File: config.mk
export PLATFORM = ihp-sg13g2
export DESIGN_NAME = pipe_fetch_queue_flat
export DESIGN_NICKNAME = d
export VERILOG_FILES = /design/src/rtl/pipe_fetch_queue_if.sv /design/src/rtl/pipe_fetch_queue.sv /design/src/flat_wrapper.sv
export SDC_FILE = /design/constraint.sdc
export NUM_CORES = 1
export LEC_CHECK = 0
export ABC_AREA = 1
export BUFFER_PORTS_ARGS = -buffer_cell sg13g2_buf_1
export CORE_AREA = 22 22 262 265
export CTS_CLUSTER_DIAMETER = 60
export DETAILED_ROUTE_END_ITERATION = 10
export DIE_AREA = 0 0 284 287
export GPL_ROUTABILITY_DRIVEN = 0
export HOLD_SLACK_MARGIN = 0.08
export PLACE_DENSITY = 0.71
export SETUP_SLACK_MARGIN = 0.05
export SLEW_MARGIN = 20
export SYNTH_ARGS = -nofsm -noshare
export SYNTH_HDL_FRONTEND = slang
export SYNTH_SLANG_ARGS = --single-unit
export TNS_END_PERCENT = 50
File: constraint.sdc
create_clock -name clk -period 3.1 [get_ports clk]
set_input_delay 0.62 -clock clk [delete_from_list [all_inputs] [get_ports clk]]
set_output_delay 0.62 -clock clk [all_outputs]
set_load 0.01 [all_outputs]
File: src/rtl/pipe_fetch_queue_if.sv
// Fetch-stage bus: instruction-memory lookup, redirect/stall control from
// the rest of the pipeline, and the head-of-queue view handed to decode.
interface pipe_fetch_queue_if #(
    parameter int ADDR_W = 32,
    parameter int IM_AW  = 5,
    parameter int DEPTH  = 4
);
    localparam int CW = $clog2(DEPTH) + 1;

    logic [IM_AW-1:0]  im_addr;
    logic [31:0]       im_data;
    logic              redirect;
    logic [ADDR_W-1:0] redirect_pc;
    logic              stall;
    logic              out_valid;
    logic [31:0]       out_ir;
    logic [ADDR_W-1:0] out_pc_4;
    logic [CW-1:0]     count;

    // The fetch queue drives the IM address and the decode-facing head.
    modport master (
        output im_addr,
        output out_valid,
        output out_ir,
        output out_pc_4,
        output count,
        input  im_data,
        input  redirect,
        input  redirect_pc,
        input  stall
    );

    // The surrounding core: IM, branch/jump resolution and decode.
    modport slave (
        input  im_addr,
        input  out_valid,
        input  out_ir,
        input  out_pc_4,
        input  count,
        output im_data,
        output redirect,
        output redirect_pc,
        output stall
    );
endinterface

File: src/rtl/pipe_fetch_queue.sv
// Instruction-fetch stage: a PC generator that keeps fetching into a
// DEPTH-entry circular queue while decode stalls. A redirect flushes the
// queue and restarts fetch at the target; decode sees a NOP when empty.
module pipe_fetch_queue #(
    parameter int                ADDR_W   = 32,
    parameter int                IM_AW    = 5,
    parameter int                DEPTH    = 4,
    parameter logic [ADDR_W-1:0] RESET_PC = '0
) (
    input  logic                  clk,
    input  logic                  rst,
    pipe_fetch_queue_if.master    bus
);
    localparam int                PW      = $clog2(DEPTH);
    localparam int                CW      = PW + 1;
    localparam logic [CW-1:0]     DEPTH_C = CW'(DEPTH);
    localparam logic [ADDR_W-1:0] PC_STEP = ADDR_W'(4);
    localparam logic [PW-1:0]     PTR_ONE = PW'(1);

    // Architectural state
    logic [ADDR_W-1:0] fetch_pc_reg, fetch_pc_next;
    logic [PW-1:0]     wr_ptr_reg,   wr_ptr_next;
    logic [PW-1:0]     rd_ptr_reg,   rd_ptr_next;
    logic [CW-1:0]     count_reg,    count_next;

    // Queue storage (deliberately not reset; pointers/count define validity)
    logic [31:0]       ir_mem  [DEPTH];
    logic [ADDR_W-1:0] pc4_mem [DEPTH];

    logic              head_valid;
    logic              pop_req;
    logic              pop;
    logic              push;
    logic [ADDR_W-1:0] pc_plus_4;
    logic [DEPTH-1:0]  entry_we;

    assign head_valid = (count_reg != '0);
    assign pc_plus_4  = fetch_pc_reg + PC_STEP;

    // Decode consumes the head whenever it is valid and not holding.
    assign pop_req = head_valid & ~bus.stall;

    // A redirect discards the whole queue, so a same-cycle pop is not recorded.
    assign pop = pop_req & ~bus.redirect;

    // Fetch proceeds when there is room, or when the head leaves this cycle
    // (full + pop keeps one instruction per cycle flowing).
    assign push = ~bus.redirect & ((count_reg < DEPTH_C) | pop_req);

    // One write-enable per queue slot, selected by the write pointer.
    generate
        for (genvar gi = 0; gi < DEPTH; gi++) begin : g_entry_we
            assign entry_we[gi] = push & (wr_ptr_reg == PW'(gi));
        end
    endgenerate

    // Next-state for pointers, occupancy and PC; redirect overrides all.
    always_comb begin
        fetch_pc_next = fetch_pc_reg;
        wr_ptr_next   = wr_ptr_reg;
        rd_ptr_next   = rd_ptr_reg;
        count_next    = count_reg;
        if (bus.redirect) begin
            fetch_pc_next = bus.redirect_pc;
            wr_ptr_next   = '0;
            rd_ptr_next   = '0;
            count_next    = '0;
        end else begin
            if (push) begin
                fetch_pc_next = pc_plus_4;
                wr_ptr_next   = wr_ptr_reg + PTR_ONE;
            end
            if (pop) begin
                rd_ptr_next = rd_ptr_reg + PTR_ONE;
            end
            count_next = count_reg + CW'(push) - CW'(pop);
        end
    end

    // Control state register with asynchronous active-low reset.
    always_ff @(posedge clk or negedge rst) begin
        if (!rst) begin
            fetch_pc_reg <= RESET_PC;
            wr_ptr_reg   <= '0;
            rd_ptr_reg   <= '0;
            count_reg    <= '0;
        end else begin
            fetch_pc_reg <= fetch_pc_next;
            wr_ptr_reg   <= wr_ptr_next;
            rd_ptr_reg   <= rd_ptr_next;
            count_reg    <= count_next;
        end
    end

    // Capture the fetched instruction and its PC+4 into the slot at wr_ptr.
    always_ff @(posedge clk) begin
        for (int i = 0; i < DEPTH; i++) begin
            if (entry_we[i]) begin
                ir_mem[i]  <= bus.im_data;
                pc4_mem[i] <= pc_plus_4;
            end
        end
    end

    // Head view is combinational; an empty queue presents a NOP bubble.
    always_comb begin
        bus.out_valid = head_valid;
        bus.out_ir    = 32'h0;
        bus.out_pc_4  = '0;
        if (head_valid) begin
            bus.out_ir   = ir_mem[rd_ptr_reg];
            bus.out_pc_4 = pc4_mem[rd_ptr_reg];
        end
    end

    assign bus.im_addr = fetch_pc_reg[IM_AW+1:2];
    assign bus.count   = count_reg;

endmodule

File: src/flat_wrapper.sv
// flat-port wrapper written by rule: the top's interface ports become plain ports
module pipe_fetch_queue_flat 
#(
    parameter int                ADDR_W   = 32,
    parameter int                IM_AW    = 5,
    parameter int                DEPTH    = 4,
    parameter logic [ADDR_W-1:0] RESET_PC = '0
)
  (clk, rst, bus_im_addr, bus_out_valid, bus_out_ir, bus_out_pc_4, bus_count, bus_im_data, bus_redirect, bus_redirect_pc, bus_stall);
  pipe_fetch_queue_if #(.ADDR_W(ADDR_W), .IM_AW(IM_AW), .DEPTH(DEPTH)) bus_i ();
  input  logic clk;
  input  logic rst;
  output wire logic [$bits(bus_i.im_addr)-1:0] bus_im_addr;
  output wire logic [$bits(bus_i.out_valid)-1:0] bus_out_valid;
  output wire logic [$bits(bus_i.out_ir)-1:0] bus_out_ir;
  output wire logic [$bits(bus_i.out_pc_4)-1:0] bus_out_pc_4;
  output wire logic [$bits(bus_i.count)-1:0] bus_count;
  input wire logic [$bits(bus_i.im_data)-1:0] bus_im_data;
  input wire logic [$bits(bus_i.redirect)-1:0] bus_redirect;
  input wire logic [$bits(bus_i.redirect_pc)-1:0] bus_redirect_pc;
  input wire logic [$bits(bus_i.stall)-1:0] bus_stall;
  assign bus_im_addr = bus_i.im_addr;
  assign bus_out_valid = bus_i.out_valid;
  assign bus_out_ir = bus_i.out_ir;
  assign bus_out_pc_4 = bus_i.out_pc_4;
  assign bus_count = bus_i.count;
  assign bus_i.im_data = bus_im_data;
  assign bus_i.redirect = bus_redirect;
  assign bus_i.redirect_pc = bus_redirect_pc;
  assign bus_i.stall = bus_stall;
  pipe_fetch_queue #(.ADDR_W(ADDR_W), .IM_AW(IM_AW), .DEPTH(DEPTH), .RESET_PC(RESET_PC)) u_core (.clk(clk), .rst(rst), .bus(bus_i));
endmodule
==> results of run 1 <==
-- final timing paths --
check / endpoint / slack (ps) / cells past startpoint
setup / recovery: u_core.pc4_mem[3][30]$_DFFE_PP_ / 230 / 17
hold / removal: u_core.pc4_mem[2][1]$_DFFE_PP_ / 290 / 2
setup reg to reg: u_core.pc4_mem[3][30]$_DFFE_PP_ / 230 / 17
hold reg to reg: u_core.pc4_mem[2][1]$_DFFE_PP_ / 290 / 2
max in group asynchronous: u_core.fetch_pc_reg[1]$_DFFE_PN0P_ / 1870 / 3
min in group asynchronous: u_core.fetch_pc_reg[22]$_DFFE_PN0P_ / 610 / 1
-- cell usage in the layout (no fill, tap or decap) --
cell type and n:
buf_16 49, nand2b_1 124, inv_1 139, o21ai_1 138, xnor2_1 17, tiehi 256
mux2_1 6, nand2b_2 2, inv_4 1, buf_4 3, buf_1 322, nor3_2 5
nor2_1 213, and2_1 1, inv_2 3, nand4_1 5, nand3_1 83, xor2_1 8
buf_2 14, nor2b_1 3, buf_8 13, nor3_1 6, nand2_2 1, a22oi_1 25
nand2_1 87, a21oi_1 339, dfrbpq_1 295
-- worst max-delay path: stages, from the launching register on --
cell and delay (ps):
dfrbpq_1 230, nand3_1 230, nor3_2 200, nand4_1 140, buf_4 120, nor3_2 130
nand4_1 140, buf_2 110, nor3_2 150, nand4_1 160, buf_2 120, nor3_2 110
nand4_1 220, nor3_2 220, nand3_1 230, buf_2 140, nand3_1 50, nand2_1 50
-- cells by family (layout without fill, tap and decap cells) --
logic type,Yosys count,in the layout,synth area share (%)
AO/OA/AOI/OAI,502,502,18.0
multiplexers,6,6,0.426
buffers and inverters,259,544,6.65
flip-flops,295,295,56.6
XOR/XNOR,25,25,1.42
other,1,256,0.0284
AND/OR/NAND/NOR,530,530,16.9
-- stage by stage --
stage	setup TNS (ps)	util (%)	hold slack (ps)
after floorplan	0	-	268
after global placement	0	49.8	277
after detailed placement	-20.5	49.8	282
after CTS	0	54.3	289
after global routing	-33.8	54.4	309
final	0	54.4	286
-- repair_timing --
item	4_1_cts	5_1_grt
setup buffers	2	5
resized for setup	0	0
hold buffers	0	0
setup endpoints to repair	12	26
pin swaps	3	6
-- cell type report --
type,count,area [um2],share of cell area [%]
Sequential cell,295,14500,45.8
Multi-Input combinational cell,1063,9390,29.8
Clock buffer,62,2530,8.02
Timing Repair Buffer,339,2510,7.95
Tie cell,256,1860,5.89
Inverter,133,724,2.30
Clock inverter,10,65.3,0.207
-- power by group through the flow --
stage,registers (mW),logic (mW),clock network [mW]
6_report,6.58,1.49,3.82
3_5_place_dp,6.62,1.50,0
2_1_floorplan,6.52,1.03,0
4_1_cts,6.59,1.51,3.87
3_3_place_gp,6.59,1.45,0
5_1_grt,6.65,1.71,4.00
-- routing by layer --
layer	share of wire (%)	vias up	track usage (%)	wire length [um]
Metal1	-	6386	-	-
Metal2	52	5230	19.3	25900
Metal3	46	171	13.2	22900
Metal4	1.8	0	0.0749	879
Metal5	0	-	0	0
==> out/results.tsv, run 1 <==
metric	value	unit
cts_made_buffers	50	
ys_seq_elements	295	
r2r_start	u_core.fetch_pc_reg[3]$_DFFE_PN0P_	
yosysUniqueCellTypes	24	
synthTopCellsByCount	339 x a21oi_1, 295 x dfrbpq_1, 213 x nor2_1	
wl_per_cell	23.0	um
clockRootBuffer	buf_8	
clk_pin_slew	30	ps
tightest_slew	576	ps
p_sw	2.39	mW
area_growth	23.4	%
cts_buffer_depth	3	
syn-instance-count	1618	
fillers	3224	
cp.required	3300	ps
tapcell.inserted	0	
grt-ovfl-total	0	
p_comb_share	12.6	%
min_path_type	reg2reg	
cp-end-kind	register	
power.share.clock	32.1	%
row_count	64	
outcome	finished, final reports clean	
drv_fanout	0	
preCtsSetupSlack	-9.84	ps
clock_sinks	295	
yosysTopAreaCell	dfrbpq_1	
wl	49.7	mm
grt_max_degree	9	
worst-path-max-fanout	5	
dieArea	81500	um2
cts_tree	done	
p_seq_share	55.3	%
intPower	9.51	mW
critical_path_class	reg2reg	
clock_latency	320	ps
chipWidth	284	um
synth.area.top_cells	dfrbpq_1 57%, a21oi_1 12%, nor2_1 6.1%	
ys_seq_area_share	56.6	%
first_pass_iters	4	
yosysWarnings	1	
relSlewSlack	77.0	%
fin_crit_sh	92.6	%
finalHoldViolCount	0	
drc	0	
die_h	287	um
min_period	2870	ps
vias	11800	
drtIter0Drc	458	
switching_share	20.1	%
cap_violations	0	
synth_flop_cell	dfrbpq_1	
max_freq	348	MHz
syn_area_per_cell	15.8	um2
final_max_slew_viol_count	0	
diodes	0	
hp-start	u_core.fetch_pc_reg[1]$_DFFE_PN0P_	
p_per_area	377	nW/um2
io_pins	141	
ant_nets	0	
synth_area	25600	um2
htree_num_levels	3	
drive_gt1_share	4.22	%
setup_slack	230	ps
p_leak	1830	nW
routed_via_density	5.46	
critPathLaunchType	register	
yosys.area.top_type_share	56.6	%
finalPower	11.9	mW
skew	7.84	ps
placed_area	28900	um2
antenna_found_initial	0	
layout.nets	2206	
finalSetupViolations	0	
initial_core_util	44.1	%
dp_cells	2079	
grt.total_usage	7.99	%
port-buffer-count	140	
max-vdd-ir-drop	0.00659	V
yosysMostFrequentCell	a21oi_1	
startpoint	u_core.fetch_pc_reg[3]$_DFFE_PN0P_	
grt_pass1_wl	78.6	mm
stdcell_area	31500	um2
core_area	57900	um2
grt_pass1_vias	12200	
final-instance-count-excl-fill	2158	
cp_data_arrival_time	3070	ps
hpwlAfterDp	38.5	mm
Note: power is estimated with default switching activity, not from simulation.
==> run 2: changes to the inputs <==
Settings changed: CAP_MARGIN set to 40, CORE_AREA 22 22 262 265 to 18 18 237 284, DIE_AREA 0 0 284 287 to 0 0 255 302.
==> run 2 against run 1 <==
Net effect:
- via count rose by 0.53%
- clock-buffer cell count fell by 10
- first-iteration DRC count grew 24%
- sequential power about the same
- die area fell by 5.5%
- critical path depth is 1 lower
- global-route usage up 0.43 points
- final cell count fell by 0.56%
- utilization is 0.52 points lower
- critical path type unchanged
- largest cell class unchanged
- largest power group unchanged
==> out/results.tsv, run 2 (synthesized netlist as in run 1, its figures left out) <==
metric	value	unit
cp-end-kind	register	
fin_crit_sh	91.2	%
r2r_end	u_core.fetch_pc_reg[31]$_DFFE_PN0P_	
min_period	2830	ps
clk_pin_slew	30	ps
wl_metal4	995	um
final_common_cell	a21oi_1	
dieArea	77000	um2
cp.required	3290	ps
startpoint	u_core.fetch_pc_reg[3]$_DFFE_PN0P_	
final-instance-count-excl-fill	2146	
clockRootBuffer	buf_8	
area_growth	21.9	%
timing.hold.ws	292	ps
routed_via_density	5.52	
die_h	302	um
endpoint	u_core.fetch_pc_reg[31]$_DFFE_PN0P_	
relSlewSlack	59.6	%
hpwlAfterDp	37.5	mm
row_count	70	
worst-r2r-cell-count	16	
rsz0062_at_grt	no	
grt-ovfl-total	0	
final_max_slew_viol_count	0	
cts_tree	done	
worst-path-max-fanout	5	
clock_latency	310	ps
rrSetupSlack	270	ps
multi_input_area	9390	um2
initial_core_util	44.2	%
fin_setup_tns	0	ps
finalPower	11.4	mW
diodes	0	
grt.total_usage	8.43	%
grt_pass1_wl	77.6	mm
max_freq	354	MHz
min_path_type	reg2reg	
ant_nets	0	
layout.nets	2203	
seqCellArea	14500	um2
skew	10.0	ps
core_area	57800	um2
drt-metal2-wl	27.7	mm
antenna_found_initial	0	
final_cell_mix	339 x a21oi_1, 318 x buf_1, 295 x dfrbpq_1	
cts_buffer_depth	3	
drive_gt1_share	3.82	%
first_pass_iters	4	
finalSetupViolations	0	
wl_per_cell	22.9	um
outcome	finished, final reports clean	
p_per_area	367	nW/um2
cts_resized	0	
p_leak	1830	nW
max-vdd-ir-drop	0.0114	V
port-buffer-count	140	
cp_data_arrival_time	3020	ps
drv_fanout	0	
dp_cells	2074	
grt_pass1_vias	11900	
drc	0	
grt_max_degree	9	
r2r_start	u_core.fetch_pc_reg[3]$_DFFE_PN0P_	
fin_util	53.9	%
hp-start	u_core.pc4_mem[2][30]$_DFFE_PP_	
critical_path_class	reg2reg	
drtIter0Drc	568	
metal3_length	20.4	mm
clock_sinks	295	
tapcell.inserted	0	
chipWidth	255	um
vias	11800	
fillers	3241	
holdBufCountCts	0	
cts_made_buffers	49	
finalHoldViolCount	0	
wl	49.1	mm
cap_violations	0	
critPathLaunchType	register	
io_pins	141	
tightest_slew	1010	ps
htree_num_levels	3	
run 2: changes by cell type in the layout (fill, tap and decap cells not counted):
cell and delta:
buf_1 -4, buf_16 -8, buf_2 -1, buf_8 +1, inv_1 +1, inv_4 -1
run 2: layer usage:
layer   global-route usage (%)  vias to the layer above  part of all wire (%)
Metal1                       -                     6369                     -
Metal2                    22.4                     5302                    56
Metal4                       0                        3                   2.0
Metal3                    12.4                      175                    42
Metal5                       0                        -                 0.039
run 2: worst max-delay path, cell delays in order, from the launching register on:
cell and delay (ps):
dfrbpq_1 230, nand3_1 210, nor3_2 180, nand4_1 160, buf_2 120, nor3_2 150
nand4_1 250, nor3_2 190, nand4_1 150, buf_2 110, nor3_2 110, nand4_1 130
buf_2 120, nor3_2 170, nand4_1 280, nand3_1 100, nand2_1 60
run 2: metrics by stage:
step           worst slack [ps]  instance area, um2
2_1_floorplan               679               27400
3_3_place_gp                186               28900
3_5_place_dp               35.7               28900
4_1_cts                     110               31100
5_1_grt                    9.53               31100
6_report                    274               31100
run 2: how the worst min path moves through the flow:
stage                                      endpoint  cells past startpoint
detailed placement   u_core.pc4_mem[2][0]$_DFFE_PP_                      2
finish              u_core.pc4_mem[2][30]$_DFFE_PP_                      2
global placement     u_core.pc4_mem[2][1]$_DFFE_PP_                      2
floorplan            u_core.pc4_mem[2][0]$_DFFE_PP_                      2
global route         u_core.ir_mem[0][11]$_DFFE_PP_                      2
CTS                 u_core.pc4_mem[2][30]$_DFFE_PP_                      2
run 2: layout make-up:
cell class / instances / share of cell area [%]
flip-flops and latches: 295 / 46.4
multi-input cells: 1063 / 30.2
repair buffers: 337 / 8.16
clock buffers: 52 / 6.80
tie cells: 256 / 5.97
inverters: 133 / 2.32
clock inverters: 10 / 0.192
run 2: timing repair:
action / 4_1_cts / 5_1_grt
pin swaps: 1 / 4
setup buffers: 2 / 8
endpoints found under the setup margin: 5 / 29
run 2: power by group:
| group | switching (mW) | internal [mW] | total (mW) |
|---|---|---|---|
| combinational | 0.880 | 0.629 | 1.51 |
| sequential | 0.282 | 6.29 | 6.58 |
| clock | 1.15 | 2.19 | 3.34 |
==> run 3: changes to the inputs <==
Settings changed: ABC_AREA 1 to unset, CORE_AREA 18 18 237 284 to 18 18 237 283, DIE_AREA 0 0 255 302 to 0 0 255 301, SETUP_SLACK_MARGIN 0.05 to 0.5.
==> run 3 against run 2 <==
Net effect:
- sequential share of layout area up 1.3 points
- maximum frequency increased by 18%
- utilization down 0.75 points
- non-clock buffer count decreased by 77
- critical path type is now reg2out
- highest routed layer is now Metal4
==> out/results.tsv, run 3 <==
metric	value	unit
final_max_slew_viol_count	0	
drv_fanout	0	
fin_setup_tns	0	ps
critPathLaunchType	register	
rrSetupSlack	1080	ps
skew	8.14	ps
synth_mux_area_share	19.7	%
wl	44.7	mm
cp-end-kind	primary output	
crit_top_cell	buf_1	
hpwlAfterDp	34.7	mm
p_per_area	394	nW/um2
post-cts-setup-buffer-count	0	
chipWidth	255	um
cts_made_buffers	48	
yosysTopAreaCell	dfrbpq_1	
power.share.clock	27.3	%
clock_latency	310	ps
cts_tree	done	
p_comb_share	13.8	%
intPower	9.70	mW
core_area	57000	um2
layout.nets	1666	
yosysUniqueCellTypes	28	
grt_pass1_vias	9963	
yosys.area.top_type_share	56.8	%
antenna_found_initial	0	
finalPower	11.9	mW
ys_seq_elements	295	
relSlewSlack	84.0	%
initial_core_util	44.6	%
fillers	3032	
p_leak	1860	nW
grt_pass1_wl	69.3	mm
row_count	69	
finalHoldViolCount	0	
drc	0	
synth.area.top_cells	dfrbpq_1 57%, mux2_1 10%, mux4_1 9.6%	
max_freq	418	MHz
synth_compound_area_share	5.28	%
grt-ovfl-total	0	
die_h	301	um
drive_gt1_share	3.93	%
wl_per_cell	27.9	um
synth_comb_area_leader	multiplexers	
p_seq_share	59.0	%
critical_path_class	reg2out	
cts_buffer_depth	3	
final_cell_mix	295 x dfrbpq_1, 257 x buf_1, 256 x tiehi	
min_path_type	reg2reg	
clockRootBuffer	buf_8	
grt.total_usage	7.67	%
port-buffer-count	140	
cp.required	2480	ps
slowest_stage	dfrbpq_1	
finalSetupViolations	0	
final-instance-count-excl-fill	1604	
fin_crit_sh	77.2	%
area_growth	19.0	%
cap_violations	0	
diodes	0	
synthTopCellsByCount	295 x dfrbpq_1, 142 x mux2_1, 132 x nand2_1	
holdBufCountCts	0	
min_period	2390	ps
critPathMaxStageDelay	340	ps
outcome	finished, final reports clean	
final_common_cell	dfrbpq_1	
htree_num_levels	3	
p_sw	2.24	mW
dp_cells	1548	
tapcell.inserted	0	
yosysMostFrequentCell	dfrbpq_1	
cts_resized	0	
ys_seq_area_share	56.8	%
clk_pin_slew	20	ps
ant_nets	0	
max-vdd-ir-drop	0.00493	V
cp_data_arrival_time	1770	ps
dieArea	76800	um2
switching_share	18.7	%
io_pins	141	
worst-path-max-fanout	8	
synth_area	25400	um2
synthXorXnorAreaFrac	3.60	%
drtIter0Drc	398	
first_pass_iters	4	
tightest_slew	401	ps
yosysWarnings	1	
syn-instance-count	1137	
syn_area_per_cell	22.4	um2
vias	9274	
yosys.area_share.simple	10.4	%
grt_max_degree	9	
rsz0062_at_grt	no	
routed_via_density	5.78	
crit_chain	buf_1, buf_1, mux4_1, nor2b_1, buf_1	
synth_flop_cell	dfrbpq_1	
clock_sinks	295	
## run 3: cell types whose count changed in the layout (fill, tap and decap cells not counted), sizes merged, moves of 25 or more
| cell | before | now |
|---|---|---|
| nand2b | 126 | 0 |
| buf | 389 | 311 |
| xor2 | 8 | 45 |
| nor2b | 3 | 64 |
| nand2 | 88 | 132 |
| inv | 143 | 13 |
| a21oi | 339 | 31 |
| mux2 | 6 | 142 |
| mux4 | 0 | 64 |
| nor2 | 213 | 46 |
| a22oi | 25 | 0 |
| nand3 | 83 | 27 |
## run 3: power by group through the flow
stage | clock network, mW | logic [mW] | registers [mW]
floorplan | 0 | 1.30 | 6.90
global placement | 0 | 1.62 | 7.05
detailed placement | 0 | 1.66 | 7.09
CTS | 3.29 | 1.67 | 7.05
global route | 3.43 | 1.83 | 7.13
finish | 3.25 | 1.65 | 7.04
## run 3: cell type report
cell class / instances / area (um2) / share of cell area [%]
flip-flops and latches: 295 / 14500 / 47.7
multi-input cells: 729 / 9920 / 32.8
clock buffers: 51 / 2070 / 6.85
repair buffers: 260 / 1890 / 6.25
tie cells: 256 / 1860 / 6.14
inverters: 8 / 43.5 / 0.144
clock inverters: 5 / 38.1 / 0.126
## run 3: worst paths after layout
| check | depth (start not counted) | start | to |
|---|---|---|---|
| worst min-delay path | 2 | u_core.pc4_mem[3][16]$_DFFE_PP_ | u_core.pc4_mem[3][16]$_DFFE_PP_ |
| worst min register to register | 2 | u_core.pc4_mem[3][16]$_DFFE_PP_ | u_core.pc4_mem[3][16]$_DFFE_PP_ |
| min in group asynchronous | 2 | rst | u_core.fetch_pc_reg[28]$_DFFE_PN0P_ |
| worst max register to register | 7 | u_core.fetch_pc_reg[3]$_DFFE_PN0P_ | u_core.pc4_mem[0][25]$_DFFE_PP_ |
| worst max-delay path | 5 | u_core.rd_ptr_reg[0]$_DFFE_PN0P_ | bus_out_pc_4[5] |
| max in group asynchronous | 3 | rst | u_core.fetch_pc_reg[17]$_DFFE_PN0P_ |
## run 3: kinds of logic (layout without fill, tap and decap cells)
family	Yosys count	after routing
simple gates	312	312
mux	206	206
compound gates	148	148
xor+xnor	63	63
other cells	1	256
flops	295	295
buf+inv	112	324
## run 3: layer usage
layer,global-route usage (%),share of wire (%),vias up,wire length [um]
Metal5,0,0,-,0
Metal4,0.102,1.5,0,661
Metal3,13.1,47,65,21100
Metal2,18.0,51,4255,22900
Metal1,-,-,4954,-
## run 3: metrics by stage
step,area (um2),hold WS (ps),setup WS (ps),utilization [%]
final,30300,280,707,53.1
after floorplan,27300,262,1470,-
after global routing,30300,296,564,53.1
after CTS,30300,283,667,53.1
after global placement,28200,271,935,49.4
after detailed placement,28200,276,889,49.4
## run 3: worst max-delay path, delay by kind of cell, from the launching register on
kind	cells	cell delay, ps
simple gates	1	80
mux	1	320
buf+inv	3	730
flops	1	340
